This design was run with modified .lib files in place of the original ASAP7 PDK's. Gate delays, capacitances and power were changed (see the excerpt below), so these are not the results of the original ASAP7. The PDK's .lef, .gds and wire RC files are unchanged.

**config.mk**
```make
export PLATFORM = asap7
export DESIGN_NAME = irs_block_readout_v4
export DESIGN_NICKNAME = d
export VERILOG_FILES = /design/src/rtl/irs_block_readout_v4.sv
export SDC_FILE = /design/constraint.sdc
export NUM_CORES = 1
export LEC_CHECK = 0
export BUFFER_PORTS_ARGS = -buffer_cell BUFx2_ASAP7_75t_R
export CAP_MARGIN = 20
export CELL_PAD_IN_SITES_DETAIL_PLACEMENT = 2
export CELL_PAD_IN_SITES_GLOBAL_PLACEMENT = 2
export CORE_AREA = 1 1 15.3 15.5
export CORNER = TC
export DETAILED_ROUTE_END_ITERATION = 8
export DIE_AREA = 0 0 16.3 16.5
export PLACE_DENSITY = 0.86
export SYNTH_ARGS = -nofsm -noshare
export SYNTH_HDL_FRONTEND = slang
export SYNTH_SLANG_ARGS = --single-unit
export TC_NLDM_LIB_FILES = /design/modified/asap7sc7p5t_AO_RVT_TT_nldm_211120.lib /design/modified/asap7sc7p5t_INVBUF_RVT_TT_nldm_220122.lib /design/modified/asap7sc7p5t_OA_RVT_TT_nldm_211120.lib /design/modified/asap7sc7p5t_SIMPLE_RVT_TT_nldm_211120.lib /design/modified/asap7sc7p5t_SEQ_RVT_TT_nldm_220123.lib
```
**constraint.sdc**
```tcl
# times in ps, capacitances in fF
create_clock -name clk_i -period 1001 [get_ports clk_i]
set_input_delay 200.2 -clock clk_i [delete_from_list [all_inputs] [get_ports clk_i]]
set_output_delay 200.2 -clock clk_i [all_outputs]
set_load 1 [all_outputs]
```
**src/rtl/irs_block_readout_v4.sv**
```systemverilog
// IRS block readout: queues block addresses, then clears, ramps and reads each one.
// It reads every sample of every enabled channel and streams the samples out tagged with channel and sample index.
module irs_block_readout_v4 #(
    parameter int NCH      = 8,
    parameter int NSMP     = 64,
    parameter int DATW     = 12,
    parameter int ADDRW    = 9,
    parameter int CLR_CYC  = 4,
    parameter int RAMP_CYC = 16,
    parameter int SMP_WAIT = 2,
    localparam int CHW     = (NCH > 1) ? $clog2(NCH) : 1,
    localparam int SMPW    = (NSMP > 1) ? $clog2(NSMP) : 1
) (
    input  logic             clk_i,
    input  logic             rst_i,
    output logic             rst_ack_o,
    input  logic [ADDRW-1:0] raddr_i,
    input  logic             raddr_stb_i,
    output logic             raddr_ack_o,
    input  logic [NCH-1:0]   ch_mask_i,
    output logic [ADDRW-1:0] block_addr_o,
    output logic [NCH-1:0]   block_mask_o,
    output logic             block_start_o,
    output logic [DATW-1:0]  block_dat_o,
    output logic [CHW-1:0]   block_ch_o,
    output logic [SMPW-1:0]  block_smp_o,
    output logic             block_valid_o,
    output logic             block_done_o,
    output logic [ADDRW-1:0] irs_rd_o,
    output logic             irs_rden_o,
    output logic [SMPW-1:0]  irs_smp_o,
    output logic [CHW-1:0]   irs_ch_o,
    input  logic [DATW-1:0]  irs_dat_i,
    output logic             irs_clr_o,
    output logic             irs_ramp_o,
    output logic             irs_start_o,
    output logic             irs_readout_o,
    output logic             busy_o
);

    localparam int CNTMAX = (CLR_CYC > RAMP_CYC) ? ((CLR_CYC > SMP_WAIT) ? CLR_CYC : SMP_WAIT)
                                                 : ((RAMP_CYC > SMP_WAIT) ? RAMP_CYC : SMP_WAIT);
    localparam int CNTW   = $clog2(CNTMAX + 1);

    typedef enum logic [2:0] {
        S_IDLE, S_START, S_CLEAR, S_RAMP, S_READ, S_FLUSH, S_DONE
    } state_t;

    state_t           r_state;
    logic [CNTW-1:0]  r_cnt;
    logic [ADDRW-1:0] r_q_addr [2];
    logic             r_q_wp;
    logic             r_q_rp;
    logic [1:0]       r_q_cnt;
    logic             r_rst_q;
    logic             r_cap_vld;
    logic [DATW-1:0]  r_cap_dat;
    logic [CHW-1:0]   r_cap_ch;
    logic [SMPW-1:0]  r_cap_smp;

    logic             w_push;
    logic             w_pop;
    logic [CHW-1:0]   w_first_ch;
    logic [CHW-1:0]   w_nxt_ch;
    logic             w_nxt_found;

    assign w_push = raddr_stb_i && (r_q_cnt != 2'd2) && !raddr_ack_o;
    assign w_pop  = (r_state == S_IDLE) && (r_q_cnt != 2'd0);
    assign busy_o = (r_state != S_IDLE) || (r_q_cnt != 2'd0);

    // Descending scan so the lowest qualifying channel wins.
    always_comb begin
        w_first_ch  = '0;
        w_nxt_ch    = '0;
        w_nxt_found = 1'b0;
        for (int i = NCH - 1; i >= 0; i--) begin
            if (block_mask_o[i]) begin
                w_first_ch = CHW'(i);
                if (i > int'(irs_ch_o)) begin
                    w_nxt_ch    = CHW'(i);
                    w_nxt_found = 1'b1;
                end
            end
        end
    end

    always_ff @(posedge clk_i) begin
        r_rst_q   <= rst_i;
        rst_ack_o <= rst_i & r_rst_q;
    end

    always_ff @(posedge clk_i) begin
        if (rst_i) begin
            r_q_wp      <= 1'b0;
            r_q_rp      <= 1'b0;
            r_q_cnt     <= 2'd0;
            raddr_ack_o <= 1'b0;
        end else begin
            raddr_ack_o <= w_push;
            if (w_push) begin
                r_q_addr[r_q_wp] <= raddr_i;
                r_q_wp           <= ~r_q_wp;
            end
            if (w_pop)
                r_q_rp <= ~r_q_rp;
            case ({w_push, w_pop})
                2'b10:   r_q_cnt <= r_q_cnt + 2'd1;
                2'b01:   r_q_cnt <= r_q_cnt - 2'd1;
                default: r_q_cnt <= r_q_cnt;
            endcase
        end
    end

    always_ff @(posedge clk_i) begin
        if (rst_i) begin
            r_state       <= S_IDLE;
            r_cnt         <= '0;
            r_cap_vld     <= 1'b0;
            r_cap_dat     <= '0;
            r_cap_ch      <= '0;
            r_cap_smp     <= '0;
            block_addr_o  <= '0;
            block_mask_o  <= '0;
            block_start_o <= 1'b0;
            block_dat_o   <= '0;
            block_ch_o    <= '0;
            block_smp_o   <= '0;
            block_valid_o <= 1'b0;
            block_done_o  <= 1'b0;
            irs_rd_o      <= '0;
            irs_rden_o    <= 1'b0;
            irs_smp_o     <= '0;
            irs_ch_o      <= '0;
            irs_clr_o     <= 1'b0;
            irs_ramp_o    <= 1'b0;
            irs_start_o   <= 1'b0;
            irs_readout_o <= 1'b0;
        end else begin
            block_start_o <= 1'b0;
            block_done_o  <= 1'b0;
            r_cap_vld     <= 1'b0;
            block_valid_o <= r_cap_vld;
            if (r_cap_vld) begin
                block_dat_o <= r_cap_dat;
                block_ch_o  <= r_cap_ch;
                block_smp_o <= r_cap_smp;
            end
            case (r_state)
                S_IDLE: begin
                    if (w_pop) begin
                        r_state       <= S_START;
                        block_start_o <= 1'b1;
                        block_addr_o  <= r_q_addr[r_q_rp];
                        irs_rd_o      <= r_q_addr[r_q_rp];
                        block_mask_o  <= ch_mask_i;
                        irs_rden_o    <= |ch_mask_i;
                        irs_readout_o <= 1'b1;
                    end
                end
                S_START: begin
                    r_cnt <= '0;
                    if (block_mask_o == '0) begin
                        r_state      <= S_DONE;
                        block_done_o <= 1'b1;
                    end else begin
                        r_state   <= S_CLEAR;
                        irs_clr_o <= 1'b1;
                    end
                end
                S_CLEAR: begin
                    r_cnt <= r_cnt + 1'b1;
                    if (r_cnt == CNTW'(CLR_CYC - 1)) begin
                        r_cnt       <= '0;
                        irs_clr_o   <= 1'b0;
                        irs_ramp_o  <= 1'b1;
                        irs_start_o <= 1'b1;
                        r_state     <= S_RAMP;
                    end
                end
                S_RAMP: begin
                    r_cnt <= r_cnt + 1'b1;
                    if (r_cnt == CNTW'(RAMP_CYC - 1)) begin
                        r_cnt       <= '0;
                        irs_ramp_o  <= 1'b0;
                        irs_start_o <= 1'b0;
                        irs_ch_o    <= w_first_ch;
                        irs_smp_o   <= '0;
                        r_state     <= S_READ;
                    end
                end
                S_READ: begin
                    r_cnt <= r_cnt + 1'b1;
                    if (r_cnt == CNTW'(SMP_WAIT - 1)) begin
                        r_cnt     <= '0;
                        r_cap_vld <= 1'b1;
                        r_cap_dat <= irs_dat_i;
                        r_cap_ch  <= irs_ch_o;
                        r_cap_smp <= irs_smp_o;
                        if (irs_smp_o == SMPW'(NSMP - 1)) begin
                            irs_smp_o <= '0;
                            if (w_nxt_found)
                                irs_ch_o <= w_nxt_ch;
                            else
                                r_state <= S_FLUSH;
                        end else begin
                            irs_smp_o <= irs_smp_o + 1'b1;
                        end
                    end
                end
                // Two cycles let the last capture reach block_valid_o before done.
                S_FLUSH: begin
                    r_cnt <= r_cnt + 1'b1;
                    if (r_cnt == CNTW'(1)) begin
                        r_cnt        <= '0;
                        block_done_o <= 1'b1;
                        irs_rden_o   <= 1'b0;
                        r_state      <= S_DONE;
                    end
                end
                S_DONE: begin
                    irs_readout_o <= 1'b0;
                    r_state       <= S_IDLE;
                end
                default: r_state <= S_IDLE;
            endcase
        end
    end

endmodule
```
**asap7_excerpts/config.mk**
```make
# Some lines of asap7/config.mk
# A value set with ?= is a default, which the design's own settings replace.
export DONT_USE_CELLS          = *x1p*_ASAP7* *xp*_ASAP7*
export DONT_USE_CELLS          += SDF* ICG*
export MIN_ROUTING_LAYER       ?= M2
export MIN_CLK_ROUTING_LAYER   ?= M4
export MAX_ROUTING_LAYER       ?= M7
```
**asap7_excerpts/tech.lef**
```lef
# Some lines of asap7/lef/asap7_tech_1x_201209.lef
LAYER M2
  TYPE ROUTING ;
  DIRECTION HORIZONTAL ;
  WIDTH 0.018 ;
  PITCH 0.045 0.036 ;
END M2
LAYER M3
  TYPE ROUTING ;
  DIRECTION VERTICAL ;
  PITCH 0.036 ;
  WIDTH 0.018 ;
END M3
LAYER M4
  TYPE ROUTING ;
  DIRECTION HORIZONTAL ;
  PITCH 0.048 ;
  WIDTH 0.024 ;
END M4
LAYER M5
  TYPE ROUTING ;
  DIRECTION VERTICAL ;
  PITCH 0.048 ;
  WIDTH 0.024 ;
END M5
LAYER M6
  TYPE ROUTING ;
  DIRECTION HORIZONTAL ;
  PITCH 0.064 ;
  WIDTH 0.032 ;
END M6
LAYER M7
  TYPE ROUTING ;
  DIRECTION VERTICAL ;
  PITCH 0.064 ;
  WIDTH 0.032 ;
  TYPE ROUTING ;
  DIRECTION VERTICAL ;
END M7
# Some lines of asap7/lef/asap7sc7p5t_28_R_1x_220121a.lef
SITE asap7sc7p5t
  CLASS CORE ;
  SIZE 0.054 BY 0.270 ;
END asap7sc7p5t
```
**asap7_excerpts/setRC.tcl**
```tcl
# Some lines of asap7/setRC.tcl
# kohm/um and fF/um, for estimates until the routed wires are extracted.
set_layer_rc -layer M2 -resistance 4.62311E-02 -capacitance 1.84542E-01
set_layer_rc -layer M3 -resistance 3.63251E-02 -capacitance 1.53955E-01
set_layer_rc -layer M4 -resistance 2.03083E-02 -capacitance 1.89434E-01
set_layer_rc -layer M5 -resistance 1.93005E-02 -capacitance 1.71593E-01
set_layer_rc -layer M6 -resistance 1.18619E-02 -capacitance 1.76146E-01
set_layer_rc -layer M7 -resistance 1.25311E-02 -capacitance 1.47030E-01
set_wire_rc -signal -resistance 3.23151E-02 -capacitance 1.73323E-01
set_wire_rc -clock -resistance 5.13971E-02 -capacitance 1.44549E-01
```
**asap7_excerpts/modified/cells.lib**
```liberty
/* modified .lib (not the original values) */
/* Excerpt of the modified library that the flow read. Cells: for some kinds of gate, the type with
   the most total area after synthesis of run 1. Some cells of the worst setup path after layout of
   run 1 are included. Some of that path's arcs have their delay table, with only the index points
   near the path's slews and loads. Further tables are examples, with their first few index points
   only. All files have the units and conditions of the first. Everything else is left out. */
/* /design/modified/asap7sc7p5t_AO_RVT_TT_nldm_211120.lib (modified) */
library (asap7sc7p5t_AO_RVT_TT_nldm_211120) {
  delay_model : table_lookup;
  capacitive_load_unit (1,ff);
  leakage_power_unit : "1pW";
  time_unit : "1ps";
  voltage_unit : "1V";
  nom_voltage : 0.7;
  lu_table_template (delay_template_7x7_x1) {
    variable_1 : input_net_transition;
    variable_2 : total_output_net_capacitance;
  }
  cell (AO21x1_ASAP7_75t_R) {
    area : 0.08748;
    leakage_power () {
      value : 161.373;
    }
    pin (Y) {
      direction : output;
      function : "(A1 * A2) + (B)";
      timing () {
        related_pin : "A1";
        timing_sense : positive_unate;
        timing_type : combinational;
        cell_rise (delay_template_7x7_x1) {
          index_1 ("5, 10");
          index_2 ("0.72, 1.44, 2.88");
          values ( \
            "23.5599, 28.1841, 36.5868", \
            "25.1254, 29.7473, 38.1423" \
          );
        }
      }
    }
    pin (A1) {
      direction : input;
      capacitance : 0.544905;
    }
    pin (A2) {
      direction : input;
      capacitance : 0.55862;
    }
    pin (B) {
      direction : input;
      capacitance : 0.559322;
    }
  }
}
/* /design/modified/asap7sc7p5t_INVBUF_RVT_TT_nldm_220122.lib (modified) */
library (asap7sc7p5t_INVBUF_RVT_TT_nldm_211120) {
  lu_table_template (delay_template_7x7_x1) {
    variable_1 : input_net_transition;
    variable_2 : total_output_net_capacitance;
  }
  power_lut_template (power_template_7x7_x1) {
    variable_1 : input_transition_time;
    variable_2 : total_output_net_capacitance;
  }
  cell (BUFx2_ASAP7_75t_R) {
    area : 0.0729;
    leakage_power () {
      value : 188.268;
    }
    pin (Y) {
      direction : output;
      function : "A";
      timing () {
        related_pin : "A";
        timing_sense : positive_unate;
        timing_type : combinational;
        cell_fall (delay_template_7x7_x1) {
          index_1 ("5, 10, 20");
          index_2 ("1.44, 2.88");
          values ( \
            "29.9198, 34.8587", \
            "32.65, 37.624", \
            "38.6116, 43.4469" \
          );
        }
      }
      internal_power () {
        related_pin : "A";
        rise_power (power_template_7x7_x1) {
          index_1 ("5, 10");
          index_2 ("1.44, 2.88");
          values ( \
            "0.269379, 0.282261", \
            "0.263729, 0.275542" \
          );
        }
      }
    }
    pin (A) {
      direction : input;
      capacitance : 0.438109;
    }
  }
  cell (INVx1_ASAP7_75t_R) {
    area : 0.04374;
    leakage_power () {
      value : 81.8541;
    }
    pin (Y) {
      direction : output;
      function : "!A";
      timing () {
        related_pin : "A";
        timing_sense : negative_unate;
        timing_type : combinational;
        cell_fall (delay_template_7x7_x1) {
          index_1 ("10, 20, 40, 80");
          index_2 ("0.72, 1.44");
          values ( \
            "7.86728, 10.3628", \
            "10.3082, 13.6418", \
            "13.5344, 18.1791", \
            "17.7047, 24.1923" \
          );
        }
      }
    }
    pin (A) {
      direction : input;
      capacitance : 0.564134;
    }
  }
}
/* /design/modified/asap7sc7p5t_OA_RVT_TT_nldm_211120.lib (modified) */
library (asap7sc7p5t_OA_RVT_TT_nldm_211120) {
  lu_table_template (delay_template_7x7_x1) {
    variable_1 : input_net_transition;
    variable_2 : total_output_net_capacitance;
  }
  power_lut_template (power_template_7x7_x1) {
    variable_1 : input_transition_time;
    variable_2 : total_output_net_capacitance;
  }
  cell (OA211x2_ASAP7_75t_R) {
    area : 0.11664;
    leakage_power () {
      value : 334.321;
    }
    pin (Y) {
      direction : output;
      function : "(A1 * B * C) + (A2 * B * C)";
      timing () {
        related_pin : "A1";
        timing_sense : positive_unate;
        timing_type : combinational;
        cell_rise (delay_template_7x7_x1) {
          index_1 ("5, 10, 20");
          index_2 ("1.44, 2.88");
          values ( \
            "44.5441, 51.6331", \
            "46.9299, 54.0278", \
            "52.1706, 59.2428" \
          );
        }
      }
      internal_power () {
        related_pin : "C";
        when : "(!A1 * A2 * B)";
        rise_power (power_template_7x7_x1) {
          index_1 ("5, 10");
          index_2 ("1.44, 2.88, 5.76");
          values ( \
            "0.270027, 0.278897, 0.290229", \
            "0.267199, 0.276269, 0.288379" \
          );
        }
      }
    }
    pin (A1) {
      direction : input;
      capacitance : 0.37095;
    }
    pin (A2) {
      direction : input;
      capacitance : 0.39285;
    }
    pin (B) {
      direction : input;
      capacitance : 0.299297;
    }
    pin (C) {
      direction : input;
      capacitance : 0.307385;
    }
  }
}
/* /design/modified/asap7sc7p5t_SIMPLE_RVT_TT_nldm_211120.lib (modified) */
library (asap7sc7p5t_SIMPLE_RVT_TT_nldm_211120) {
  lu_table_template (delay_template_7x7_x1) {
    variable_1 : input_net_transition;
    variable_2 : total_output_net_capacitance;
  }
  cell (AND3x1_ASAP7_75t_R) {
    area : 0.08748;
    leakage_power () {
      value : 246.862;
    }
    pin (Y) {
      direction : output;
      function : "(A * B * C)";
      timing () {
        related_pin : "B";
        timing_sense : positive_unate;
        timing_type : combinational;
        cell_rise (delay_template_7x7_x1) {
          index_1 ("80, 160, 320");
          index_2 ("5.76, 11.52");
          values ( \
            "86.2784, 120.257", \
            "98.5869, 132.659", \
            "116.489, 150.4" \
          );
        }
      }
    }
    pin (A) {
      direction : input;
      capacitance : 0.430521;
    }
    pin (B) {
      direction : input;
      capacitance : 0.403701;
    }
    pin (C) {
      direction : input;
      capacitance : 0.403172;
    }
  }
  cell (NAND2x1_ASAP7_75t_R) {
    area : 0.08748;
    leakage_power () {
      value : 233.563;
    }
    pin (Y) {
      direction : output;
      function : "(!A) + (!B)";
      timing () {
        related_pin : "A";
        timing_sense : negative_unate;
        timing_type : combinational;
        cell_rise (delay_template_7x7_x1) {
          index_1 ("5, 10");
          index_2 ("0.72, 1.44, 2.88");
          values ( \
            "12.1412, 15.6093, 22.3737", \
            "14.1482, 17.7302, 24.472" \
          );
        }
      }
    }
    pin (A) {
      direction : input;
      capacitance : 0.81195;
    }
    pin (B) {
      direction : input;
      capacitance : 0.812071;
    }
  }
  cell (NOR2x1_ASAP7_75t_R) {
    area : 0.08748;
    leakage_power () {
      value : 161.664;
    }
    pin (Y) {
      direction : output;
      function : "(!A * !B)";
      timing () {
        related_pin : "A";
        timing_sense : negative_unate;
        timing_type : combinational;
        cell_rise (delay_template_7x7_x1) {
          index_1 ("5, 10, 20");
          index_2 ("0.72, 1.44, 2.88");
          values ( \
            "16.4282, 21.3944, 31.1779", \
            "19.0897, 24.0951, 33.9295", \
            "23.3154, 28.8851, 38.7722" \
          );
        }
      }
    }
    pin (A) {
      direction : input;
      capacitance : 1.11151;
    }
    pin (B) {
      direction : input;
      capacitance : 1.12907;
    }
  }
  cell (OR2x2_ASAP7_75t_R) {
    area : 0.08748;
    leakage_power () {
      value : 339.42;
    }
    pin (Y) {
      direction : output;
      function : "(A) + (B)";
      timing () {
        related_pin : "A";
        timing_sense : positive_unate;
        timing_type : combinational;
        cell_rise (delay_template_7x7_x1) {
          index_1 ("5, 10, 20");
          index_2 ("1.44, 2.88, 5.76");
          values ( \
            "28.2221, 33.3681, 42.5738", \
            "30.913, 36.0834, 45.2934", \
            "36.0494, 41.1531, 50.3593" \
          );
        }
      }
    }
    pin (A) {
      direction : input;
      capacitance : 0.445911;
    }
    pin (B) {
      direction : input;
      capacitance : 0.458272;
    }
  }
  cell (XNOR2x2_ASAP7_75t_R) {
    area : 0.16038;
    leakage_power () {
      value : 302.767;
    }
    pin (Y) {
      direction : output;
      function : "(A * B) + (!A * !B)";
      timing () {
        related_pin : "A";
        timing_sense : positive_unate;
        timing_type : combinational;
        when : "B";
        cell_rise (delay_template_7x7_x1) {
          index_1 ("5, 10");
          index_2 ("1.44, 2.88");
          values ( \
            "20.5566, 24.0258", \
            "21.6404, 25.1092" \
          );
        }
      }
    }
    pin (A) {
      direction : input;
      capacitance : 0.972655;
    }
    pin (B) {
      direction : input;
      capacitance : 0.940348;
    }
  }
}
/* /design/modified/asap7sc7p5t_SEQ_RVT_TT_nldm_220123.lib (modified) */
library (asap7sc7p5t_SEQ_RVT_TT_nldm_220123) {
  lu_table_template (delay_template_7x7) {
    variable_1 : input_net_transition;
    variable_2 : total_output_net_capacitance;
  }
  power_lut_template (passive_power_template_7x1) {
    variable_1 : input_transition_time;
  }
  cell (DFFHQNx1_ASAP7_75t_R) {
    area : 0.2916;
    leakage_power () {
      value : 530.692;
    }
    pin (QN) {
      direction : output;
      function : "IQN";
      timing () {
        related_pin : "CLK";
        timing_sense : non_unate;
        timing_type : rising_edge;
        cell_rise (delay_template_7x7) {
          index_1 ("40, 80");
          index_2 ("11.52, 23.04");
          values ( \
            "173.415, 247.345", \
            "185.454, 259.39" \
          );
        }
      }
    }
    pin (CLK) {
      direction : input;
      capacitance : 0.356052;
      internal_power () {
        when : "(!D * !QN)";
        fall_power (passive_power_template_7x1) {
          index_1 ("5, 10");
          values ( \
            "0.866494, 0.861312" \
          );
        }
      }
    }
    pin (D) {
      direction : input;
      capacitance : 0.419117;
    }
    ff (IQN,IQNN) {
      clocked_on : "CLK";
      next_state : "!D";
    }
  }
}
```
Results with the modified .lib:
; ---- The excerpt's cells in the synthesized netlist of run 1
[synth_cells_by_type]
columns = cell, count, area_um2
row1 = DFFHQNx1, 109, 31.784
row2 = OA211x2, 65, 7.582
row3 = BUFx2, 96, 6.998
row4 = AO21x1, 67, 5.861
row5 = INVx1, 90, 3.937
row6 = NAND2x1, 38, 3.324
row7 = NOR2x1, 29, 2.537
row8 = OR2x2, 17, 1.487
row9 = AND3x1, 14, 1.225
row10 = XNOR2x2, 6, 0.962
row11 = other types (24), 111, 12.816
row12 = total, 642, 78.513

; ---- Slew, load and delay along the final worst setup path of run 1
; Extracted parasitics: loads include the wires, and delays are computed at the effective capacitance, not at the whole load.
[layout_launch]
path_type = flip-flop to output port
launch_clock_arrival_ps = 107.8
[layout_arcs]
columns = cell, pins, edges, input_wire_delay_ps, input_slew_ps, fanout, load_cap_fF, arc_delay_ps
row1 = DFFHQNx1, CLK -> QN, rise -> rise, 0.0, 42.4, 17, 12.38, 178.3
row2 = AND3x1, B -> Y, rise -> rise, 1.2, 196.9, 15, 10.00, 126.5
row3 = AND3x1, C -> Y, rise -> rise, 1.9, 144.8, 1, 0.70, 56.4
row4 = INVx1, A -> Y, rise -> fall, 0.1, 21.5, 1, 0.58, 9.9
row5 = BUFx2, A -> Y, fall -> fall, 0.0, 9.9, 1, 1.32, 32.1
[layout_path_end]
t_arrival_ps = 514.4
required_time_ps = 800.8
slack_ps = 286.4

Results with the modified .lib:
==> run summary, run 1 <==
Most common cell in the netlist = DFFHQNx1
Area of the multi-input gates = 34.3 um^2
H-tree Lvls = 3
Slowest CP cell = DFFHQNx1
Setup TNS = 0 ps
Yosys cell types = 34
Top cell type's share of synthesized area = 0.405
Maximum clock rate = 1.40 GHz
Hpwl dp = 1140 um
# port buffers = 98
CP top delay family = simple AND/OR/NAND/NOR gates
Commonest cells in the netlist = DFFHQNx1 (109), BUFx2 (96), INVx1 (90)
FF+latch count, synth = 109
Synthesized cell area = 78.5 um^2
Postcts setup bufs = 0
Dpl cells = 741
Cell mode on critical path = AND3x1
Slowest stage delay, CP = 178 ps
Hold Path Stages = 1
Post-cts resize count = 0
Clock-pin slew of the registers on the worst-case setup and hold paths = 42 ps
Largest net degree at the start of global routing = 64
Clock Skew = 6.15 ps
Global route overflow = 0
Die Span X = 16.3 um
Core ar. = 204 um^2
Ratio of cells with drive above 1 in the final layout = 0.364
Fin. Hold Viols = 0
Worst R2R Path Depth = 7
Gpl congestion = 0.555
DR vias/cell = 6.75
Post-layout min period = 715 ps
LEAKAGE = 148 nW
Peak VDD IR = 1.32 mV
Antenna Violating Nets Remaining = 0
Vias in the first global route = 5127
CP startpoint kind = flip-flop
Routed vias = 5095
R2R setup slack = 410 ps
Worst min path class = reg -> reg
Pwr dens = 7060 nW/um^2
Design Power = 580 uW
Top cells by area, synth = DFFHQNx1 (40%), OA211x2 (9.7%), BUFx2 (8.9%)
Status = finished clean
# IOs = 99
Filler instances = 1259
DR WL/cell = 2.06 um
Total clock sinks = 109
Setup WS pre-CTS = 410 ps
Fin crit share = 0.714
Crit end category = output pin
Nets = 678
Final count of pins violating max slew = 0
Yosys warnings = 1
Total GRT Usage = 0.0706
Finished Layout Cells = 755
CTS tree = built
WP data arrival = 514 ps
Worst setup margin = 286 ps
Later-pin clock latency in the skew report = 108 ps
WL final = 1550 um
Hold Path Sink = rst_ack_o
Mean Syn Cell Area = 0.122 um^2
FP Rows = 53
CP Class = reg -> out
Critical path buffer and inverter count = 2
Die extent in y = 16.5 um
Drc violations = 0
Cell taking the most area after synthesis = DFFHQNx1
Global-route wire length before repair = 2480 um
Area delta synth->final = 4.74%
Hold_buf cts = 0
Post-Syn Nets = 674
RSZ-0062 raised after global routing = no
Slew HR = 0.172
Storage element area = 31.8 um^2
Die Area = 269 um^2
Initial Utilization = 0.385
Synth Flop Type = DFFHQNx1
Share of the yosys chip area belonging to registers = 0.405
Max Root-Sink Buffers = 2
Asr flop ratio synth = 0
Setup Viol. Count Final = 0
Max FO, Critical Path = 17
Clk Tree Root Cell = BUFx4
Max_cap viols = 0
Worst r2r src = r_state[2]
Synth Instances = 642
TritonCTS Buffers = 9
Critical Path, Cell by Cell = AND3x1 > AND3x1 > INVx1 > BUFx2
Worst Max-Slew Pin Slew = 265 ps
Hold path start = r_rst_q
Worst EP required = 801 ps
Ant diodes = 0
Worst r2r dst = irs_ch_o[2]
Pre-antenna DRT Iters = 3
Initial DRC Count = 102
[sequential cells by signal, summed over array words and instances (netlist names), 2 cells and up]
name and count:
block_ch_o 3, block_dat_o 12, block_mask_o 8, block_smp_o 6, irs_ch_o 3, irs_rd_o 9, irs_smp_o 6, r_cap_ch 3
r_cap_dat 12, r_cap_smp 6, r_cnt 5, r_q_addr 18, r_q_cnt 2, r_state 3
[kinds of logic after synthesis]
group | synth area share
XOR/XNOR | 0.0163
flip-flops | 0.405
AND/OR/NAND/NOR | 0.171
buffers and inverters | 0.159
AO/OA/AOI/OAI | 0.249
[worst max path at each step]
stage | start | slack [ps] | cells after the start | endpoint
floorplan | r_state[0] | 477 | 5 | busy_o
detailed placement | rst_i | 410 | 6 | r_q_addr[1][4]
global placement | r_state[2] | 422 | 4 | busy_o
finish | r_state[2] | 286 | 4 | busy_o
CTS | r_state[2] | 283 | 4 | busy_o
global route | r_state[2] | 267 | 4 | busy_o
[routing by layer]
metal	part of all wire	global-route usage	wire length [um]	vias to the layer above
M7	0	0	0	-
M6	0	0	0	0
M5	0.035	0.0228	55	0
M4	0.073	0.0211	114	50
M3	0.46	0.138	716	193
M2	0.43	0.163	667	2775
M1	-	-	-	2077
[worst reg2reg max path, stage delays in order (launching register included)]
cell and delay, ps:
DFFHQNx1 178, INVx2 44, AND3x1 40, BUFx3 68, AND2x2 73, OA22x2 64, OA211x2 78, AOI211x1 22
[stage by stage]
step           hold WS, ps  cell area (um^2)  utilization
5_1_grt               93.7              82.2        0.403
3_5_place_dp          90.8              80.7        0.395
6_report              91.1              82.2        0.403
3_3_place_gp          93.2              80.7        0.395
4_1_cts               90.5              82.2        0.403
2_1_floorplan         87.6              78.5            -
[cells in the final DEF (no fill, tap or decap), types with 3 or more instances in the layout]
cell type  synthesis  routed
OA211x2           65      65
INVx1             90      90
AO21x1            67      67
BUFx4              0       9
AND4x1             8       8
NAND2x1           38      38
INVx2              3       5
DFFHQNx1         109     108
OA22x2             3       3
NOR2x1            29      29
OR4x1              6       6
AOI21x1            5       5
OA21x2            10      10
OR3x1             16      16
OAI21x1            9       9
AO32x1             3       3
BUFx2             96      98
AOI211x1          12      12
AND3x1            14      14
XNOR2x2            6       6
OR2x2             17      17
AND2x2            11      11
[layout make-up]
class	count	area share
clock inverters	4	0.00408
multi-input cells	332	0.417
flip-flops and latches	109	0.387
clock buffers	10	0.0151
inverters	94	0.0509
well taps	106	0.0376
repair buffers	100	0.0890
[power breakdown]
group	internal (mW)	total (mW)	switching (mW)
registers	0.267	0.292	0.0255
logic	0.131	0.215	0.0846
clock network	0.0372	0.0726	0.0354
Note: power is estimated with default switching activity, not from simulation.
==> inputs of run 2 (changes only) <==
--- a/config.mk
+++ b/config.mk
@@ -5,15 +5,16 @@
 export SDC_FILE = /design/constraint.sdc
 export NUM_CORES = 1
 export LEC_CHECK = 0
+export ABC_AREA = 1
 export BUFFER_PORTS_ARGS = -buffer_cell BUFx2_ASAP7_75t_R
 export CAP_MARGIN = 20
 export CELL_PAD_IN_SITES_DETAIL_PLACEMENT = 2
 export CELL_PAD_IN_SITES_GLOBAL_PLACEMENT = 2
-export CORE_AREA = 1 1 15.3 15.5
+export CORE_AREA = 1 1 16.8 17
 export CORNER = TC
 export DETAILED_ROUTE_END_ITERATION = 8
-export DIE_AREA = 0 0 16.3 16.5
-export PLACE_DENSITY = 0.86
+export DIE_AREA = 0 0 17.8 18
+export PLACE_DENSITY = 0.78
 export SYNTH_ARGS = -nofsm -noshare
 export SYNTH_HDL_FRONTEND = slang
 export SYNTH_SLANG_ARGS = --single-unit
==> constraint.sdc (replaced) <==
# times in ps, capacitances in fF
create_clock -name clk_i -period 625 [get_ports clk_i]
set_input_delay 125 -clock clk_i [delete_from_list [all_inputs] [get_ports clk_i]]
set_output_delay 125 -clock clk_i [all_outputs]
set_load 1 [all_outputs]
Results with the modified .lib:
==> run summary, run 2 <==
Reg with most FFs = r_q_addr (unchanged)
Clk Tree Root Cell = BUFx4 (unchanged)
WP data arrival = 386 ps (was 514 ps)
FP Rows = 58 (was 53)
Peak VDD IR = 2.33 mV (was 1.32 mV)
Finished Cell Area = 86.5 um^2 (was 82.2 um^2)
CP startpoint kind = flip-flop (unchanged)
Critical Path, Cell by Cell = INVx3 > OR3x1 > BUFx2 (was AND3x1 > AND3x1 > INVx1 > BUFx2)
Global route overflow = 0 (unchanged)
Top cell type's share of synthesized area = 0.393 (was 0.405)
Storage element area = 31.8 um^2 (about the same)
Slowest stage delay, CP = 142 ps (was 178 ps)
RSZ-0062 raised after global routing = no (unchanged)
Largest register FFs = 18 (unchanged)
Largest family of logic cells by synthesized area = compound AO/OA/AOI/OAI gates (unchanged)
Largest regs = r_q_addr (18), block_dat_o (12), r_cap_dat (12) (unchanged)
Max Root-Sink Buffers = 2 (unchanged)
Adder and majority gate portion of the synthesized area = 0 (unchanged)
DR WL/cell = 1.92 um (was 2.06 um)
Routed vias = 5160 (was 5095)
Worst min path class = in -> reg (was reg -> reg)
Die Area = 320 um^2 (was 269 um^2)
Area delta synth->final = 6.86% (was 4.74%)
Hold Path Stages = 2 (was 1)
Later-pin clock latency in the skew report = 111 ps (was 108 ps)
Cell taking the most area after synthesis = DFFHQNx1 (unchanged)
Total GRT Usage = 0.0639 (was 0.0706)
Worst hold slack = 36.2 ps (was 91.1 ps)
Max FO, Critical Path = 7 (was 17)
Design Power = 964 uW (was 580 uW)
FF+latch count, synth = 109 (unchanged)
Dpl cells = 826 (was 741)
DR vias/cell = 6.13 (was 6.75)
LEAKAGE = 150 nW (was 148 nW)
Core ar. = 247 um^2 (was 204 um^2)
Post-layout min period = 511 ps
Hold_buf cts = 0 (unchanged)
Setup WS pre-CTS = 120 ps (was 410 ps)
Placed Instance Area = 85.0 um^2 (was 80.7 um^2)
Most common cell in the netlist = INVx1 (was DFFHQNx1)
Post-synthesis xor/xnor area fraction = 0.00594 (was 0.0163)
Commonest non-fill, non-tap cell in the layout = INVx1 (was DFFHQNx1)
Synthesized cell area = 80.9 um^2 (was 78.5 um^2)
Worst setup margin = 114 ps (was 286 ps)
Asr flop ratio synth = 0 (unchanged)
Post-synthesis compound-gate area fraction = 0.231 (was 0.249)
Post-cts resize count = 0 (unchanged)
Filler instances = 1497 (was 1259)
Ratio of cells with drive above 1 in the final layout = 0.289 (was 0.364)
Area of the multi-input gates = 35.6 um^2 (was 34.3 um^2)
Hpwl dp = 1260 um (was 1140 um)
# IOs = 99 (unchanged)
Share of the yosys chip area belonging to registers = 0.393 (was 0.405)
Drc violations = 0 (unchanged)
Initial DRC Count = 82 (was 102)
Pwr dens = 11100 nW/um^2 (was 7060 nW/um^2)
Finished Layout Cells = 842 (was 755)
Pre-antenna DRT Iters = 4 (was 3)
Die extent in y = 18 um (was 16.5 um)
H-tree Lvls = 3 (unchanged)
M3 WL post-DR = 825 um (was 716 um)
Synth Instances = 684 (was 642)
Worst Max-Slew Pin Slew = 242 ps (was 265 ps)
Clock Skew = 7.42 ps (was 6.15 ps)
TritonCTS Buffers = 9 (unchanged)
Initial Utilization = 0.328 (was 0.385)
Global-route wire length before repair = 2700 um (was 2480 um)
Maximum clock rate = 1.96 GHz
Yosys cell types = 28 (was 34)
Synthesized-area fraction occupied by and/or/nand/nor cells = 0.203 (was 0.171)
Total clock sinks = 109 (unchanged)
# port buffers = 98 (unchanged)
Top cells by area, synth = DFFHQNx1 (39%), NAND2x1 (12%), INVx1 (6.9%) (was DFFHQNx1 (40%), OA211x2 (9.7%), BUFx2 (8.9%))
M2 wire length = 662 um (was 667 um)
Ant diodes = 0 (unchanged)
Setup TNS = 0 ps (unchanged)
Synth Flop Type = DFFHQNx1 (unchanged)
CP Class = reg -> out (unchanged)
Highest-count cells in the layout ignoring fill and taps = INVx1 (127), NAND2x1 (112), DFFHQNx1 (109), BUFx2 (98), AO21x1 (56) (was DFFHQNx1 (108), BUFx2 (98), INVx1 (90), AO21x1 (67), OA211x2 (65))
Fin util = 0.350 (was 0.403)
DR WL M4 = 87 um (was 114 um)
Worst R2R Path Depth = 8 (was 7)
Mean Syn Cell Area = 0.118 um^2 (was 0.122 um^2)
Crit end category = output pin (unchanged)
Status = finished clean (unchanged)
Die Span X = 17.8 um (was 16.3 um)
WL final = 1620 um (was 1550 um)
Worst EP required = 500 ps (was 801 ps)
Setup Viol. Count Final = 0 (unchanged)
Vias in the first global route = 5481 (was 5127)
Gpl congestion = 0.548 (was 0.555)
Commonest cells in the netlist = INVx1 (127), NAND2x1 (112), DFFHQNx1 (109) (was DFFHQNx1 (109), BUFx2 (96), INVx1 (90))
Slowest CP cell = DFFHQNx1 (unchanged)
CTS tree = built (unchanged)
Largest net degree at the start of global routing = 40 (was 64)
Antenna Violating Nets Remaining = 0 (unchanged)
Postcts setup bufs = 0 (unchanged)
Slew HR = 0.244 (was 0.172)
Max_cap viols = 0 (unchanged)
Yosys warnings = 1 (unchanged)
Fin. Hold Viols = 0 (unchanged)
Post-Syn Nets = 716 (was 674)
Clock-pin slew of the registers on the worst-case setup and hold paths = 46 ps (was 42 ps)
Nets = 753 (was 678)
Final count of pins violating max slew = 0 (unchanged)
Fin crit share = 0.818
[run 2: cell types whose count changed after synthesis, sizes merged, moves of 17 or more]
cell,previous run,this run
NAND2,38,116
INV,94,141
OA211,65,20
AOI21,5,42
BUF,107,77
OA21,10,30
NOR2,29,12
OAI21,9,26
[run 2: layer usage]
metal | global-route usage | share of wire
M6 | 0 | 0
M7 | 0 | 0
M3 | 0.137 | 0.51
M5 | 0.0147 | 0.025
M4 | 0.0219 | 0.054
M2 | 0.136 | 0.41
[run 2: final cells by class]
class / count / area share
inverter: 141 / 0.0752
tap: 116 / 0.0391
clock buffer: 9 / 0.0106
sequential: 109 / 0.367
timing repair buffer: 103 / 0.0883
clock inverter: 7 / 0.00725
multi-input combinational: 357 / 0.412
[run 2: cells by family after synthesis]
| group | count (synthesis) |
|---|---|
| compound gates | 178 |
| simple gates | 176 |
| xor+xnor | 3 |
| flops | 109 |
| buf+inv | 218 |
[run 2: path summary, 6_finish.rpt]
path / from / endpoint / slack, ps
worst min-delay path: raddr_i[4] / r_q_addr[0][4] / 36
worst max-delay path: r_state[2] / busy_o / 114
worst max register to register: r_state[0] / r_cap_smp[0] / 114
worst min register to register: r_cap_smp[2] / block_smp_o[2] / 76
[run 2: report_power, final]
part           switching (mW)  total (mW)  internal, mW
Clock                  0.0603       0.106        0.0456
Combinational           0.184       0.388         0.204
Sequential             0.0315       0.470         0.439
Total                   0.276       0.964         0.688
[run 2: critical path, delay by kind of cell (launching register included)]
kind                   cells  cell delay (ps)
buffers and inverters      2               73
and+or+nand+nor            1               60
DFF                        1              142
==> inputs of run 3 (changes only) <==
--- a/config.mk
+++ b/config.mk
@@ -10,11 +10,11 @@
 export CAP_MARGIN = 20
 export CELL_PAD_IN_SITES_DETAIL_PLACEMENT = 2
 export CELL_PAD_IN_SITES_GLOBAL_PLACEMENT = 2
-export CORE_AREA = 1 1 16.8 17
+export CORE_AREA = 1 1 16.1 16.3
 export CORNER = TC
 export DETAILED_ROUTE_END_ITERATION = 8
-export DIE_AREA = 0 0 17.8 18
-export PLACE_DENSITY = 0.78
+export DIE_AREA = 0 0 17.1 17.3
+export PLACE_DENSITY = 0.81
 export SYNTH_ARGS = -nofsm -noshare
 export SYNTH_HDL_FRONTEND = slang
 export SYNTH_SLANG_ARGS = --single-unit
==> constraint.sdc (replaced) <==
# times in ps, capacitances in fF
create_clock -name clk_i -period 510 [get_ports clk_i]
set_input_delay 102 -clock clk_i [delete_from_list [all_inputs] [get_ports clk_i]]
set_output_delay 102 -clock clk_i [all_outputs]
set_load 1 [all_outputs]
Results with the modified .lib:
==> run summary, run 3 (synthesis gave the netlist of run 2 again) <==
Core ar. = 228 um^2 (was 247 um^2)
Max Root-Sink Buffers = 2 (unchanged)
Internal power = 863 uW (was 688 uW)
LEAKAGE = 151 nW (was 150 nW)
Worst setup margin = 28.2 ps (was 114 ps)
Power share of the clock group = 0.125 (was 0.110)
RSZ-0062 raised after global routing = no (unchanged)
Setup Viol. Count Final = 0 (unchanged)
Maximum clock rate = 2.08 GHz
Initial DRC Count = 74 (was 82)
Largest net degree at the start of global routing = 27 (was 40)
CP Class = reg -> out (unchanged)
Setup TNS = 0 ps (unchanged)
Worst Max-Slew Pin Slew = 245 ps (was 242 ps)
Dpl cells = 825 (was 826)
Postcts setup bufs = 0 (unchanged)
Post-layout min period = 482 ps
H-tree Lvls = 3 (unchanged)
Area of the multi-input gates = 35.6 um^2 (unchanged)
Crit end category = output pin (unchanged)
WL final = 1610 um (was 1620 um)
Fin crit share = 0.945
Commonest non-fill, non-tap cell in the layout = INVx1 (unchanged)
Fin util = 0.382 (was 0.350)
Combinational group share of total power = 0.395 (was 0.403)
Critical Path, Cell by Cell = NAND2x2 > OR3x1 > BUFx2 (was INVx3 > OR3x1 > BUFx2)
DR vias/cell = 6.16 (was 6.13)
Setup WS pre-CTS = 38.6 ps (was 120 ps)
Total GRT Usage = 0.0686 (was 0.0639)
Slew HR = 0.235 (was 0.244)
Storage element area = 31.8 um^2 (about the same)
Ant diodes = 0 (unchanged)
Routed vias = 5180 (was 5160)
Worst EP required = 408 ps (was 500 ps)
Global route overflow = 0 (unchanged)
Worst min path class = in -> reg (unchanged)
Vias in the first global route = 5564 (was 5481)
DR WL/cell = 1.91 um (was 1.92 um)
Finished Layout Cells = 841 (was 842)
Global-route wire length before repair = 2670 um (was 2700 um)
Die Area = 296 um^2 (was 320 um^2)
Max_cap viols = 0 (unchanged)
TritonCTS Buffers = 9 (unchanged)
Hpwl dp = 1280 um (was 1260 um)
Die Span X = 17.1 um (was 17.8 um)
# port buffers = 98 (unchanged)
Switching Fraction = 0.281 (was 0.286)
Clock Skew = 7.77 ps (was 7.42 ps)
Area delta synth->final = 7.53% (was 6.86%)
Gpl congestion = 0.533 (was 0.548)
Pre-antenna DRT Iters = 3 (was 4)
P_sw = 338 uW (was 276 uW)
Slowest stage delay, CP = 128 ps (was 142 ps)
FP Rows = 56 (was 58)
Later-pin clock latency in the skew report = 111 ps (about the same)
CP top delay family = flip-flops (unchanged)
Largest register FFs = 18 (unchanged)
Initial Utilization = 0.355 (was 0.328)
Ratio of cells with drive above 1 in the final layout = 0.294 (was 0.289)
Clock-pin slew of the registers on the worst-case setup and hold paths = 47 ps (was 46 ps)
Drc violations = 0 (unchanged)
Reg with most FFs = r_q_addr (unchanged)
Max FO, Critical Path = 5 (was 7)
Peak VDD IR = 2.67 mV (was 2.33 mV)
Pwr dens = 13800 nW/um^2 (was 11100 nW/um^2)
CP startpoint kind = flip-flop (unchanged)
Total clock sinks = 109 (unchanged)
Slowest CP cell = DFFHQNx1 (unchanged)
Clk Tree Root Cell = BUFx4 (unchanged)
Part of the power in registers = 0.480 (was 0.488)
Post-cts resize count = 0 (unchanged)
Critical path buffer and inverter count = 1 (was 2)
Fin. Hold Viols = 0 (unchanged)
Final count of pins violating max slew = 0 (unchanged)
Nets = 756 (was 753)
Hold_buf cts = 0 (unchanged)
Status = finished clean (unchanged)
CTS tree = built (unchanged)
WP data arrival = 380 ps (was 386 ps)
Antenna Violating Nets Remaining = 0 (unchanged)
Highest-count cells in the layout ignoring fill and taps = INVx1 (127), NAND2x1 (112), DFFHQNx1 (108), BUFx2 (98), AO21x1 (56) (was INVx1 (127), NAND2x1 (112), DFFHQNx1 (109), BUFx2 (98), AO21x1 (56))
# IOs = 99 (unchanged)
Design Power = 1.20 mW (was 964 uW)
Die extent in y = 17.3 um (was 18 um)
Largest regs = r_q_addr (18), block_dat_o (12), r_cap_dat (12) (unchanged)
Filler instances = 1398 (was 1497)
==> run 3: worst reg2reg max path, stage delays in order (launching register included) <==
cell	delay (ps)
DFFHQNx1	125
NAND2x2	44
INVx3	15
NAND2x2	21
INVx3	19
NAND3x2	59
INVx1	80
NAND2x1	39
OA211x2	56
==> run 3: stage by stage <==
step | instance area [um^2] | hold slack (ps)
6_report | 87.0 | 11.4
3_3_place_gp | 85.0 | 83.0
2_1_floorplan | 80.9 | 80.6
4_1_cts | 87.0 | 7.42
5_1_grt | 87.0 | 1.63
3_5_place_dp | 85.0 | 84.6
==> run 3: metal layers <==
layer | wire, um | GRT usage | up-vias
M7 | 0 | 0 | -
M6 | 0 | 0 | 0
M5 | 48 | 0.0205 | 0
M4 | 67 | 0.0165 | 58
M3 | 843 | 0.154 | 160
M2 | 648 | 0.140 | 2809
M1 | - | - | 2153
==> run 3: path summary, 6_finish.rpt <==
check / cells after the start / start / slack, ps / end
worst max-delay path: 3 / r_state[0] / 28 / busy_o
worst min-delay path: 2 / raddr_i[1] / 11 / r_q_addr[0][1]
worst max register to register: 8 / r_state[1] / 30 / r_cap_smp[0]
worst min register to register: 1 / r_cap_smp[2] / 83 / block_smp_o[2]
==> run 3: layout make-up <==
class                           instances  share of cell area
Multi-Input combinational cell        357               0.410
Sequential cell                       109               0.365
Timing Repair Buffer                  106              0.0901
Inverter                              141              0.0747
Tap cell                              112              0.0375
Clock buffer                           11              0.0146
Clock inverter                          5             0.00821
==> run 3: power by group through the flow <==
stage | registers, mW | logic (mW) | clock network (mW)
6_report | 0.576 | 0.475 | 0.150
3_5_place_dp | 0.597 | 0.480 | 0
3_3_place_gp | 0.595 | 0.470 | 0
2_1_floorplan | 0.588 | 0.447 | 0
5_1_grt | 0.581 | 0.506 | 0.161
4_1_cts | 0.577 | 0.483 | 0.152
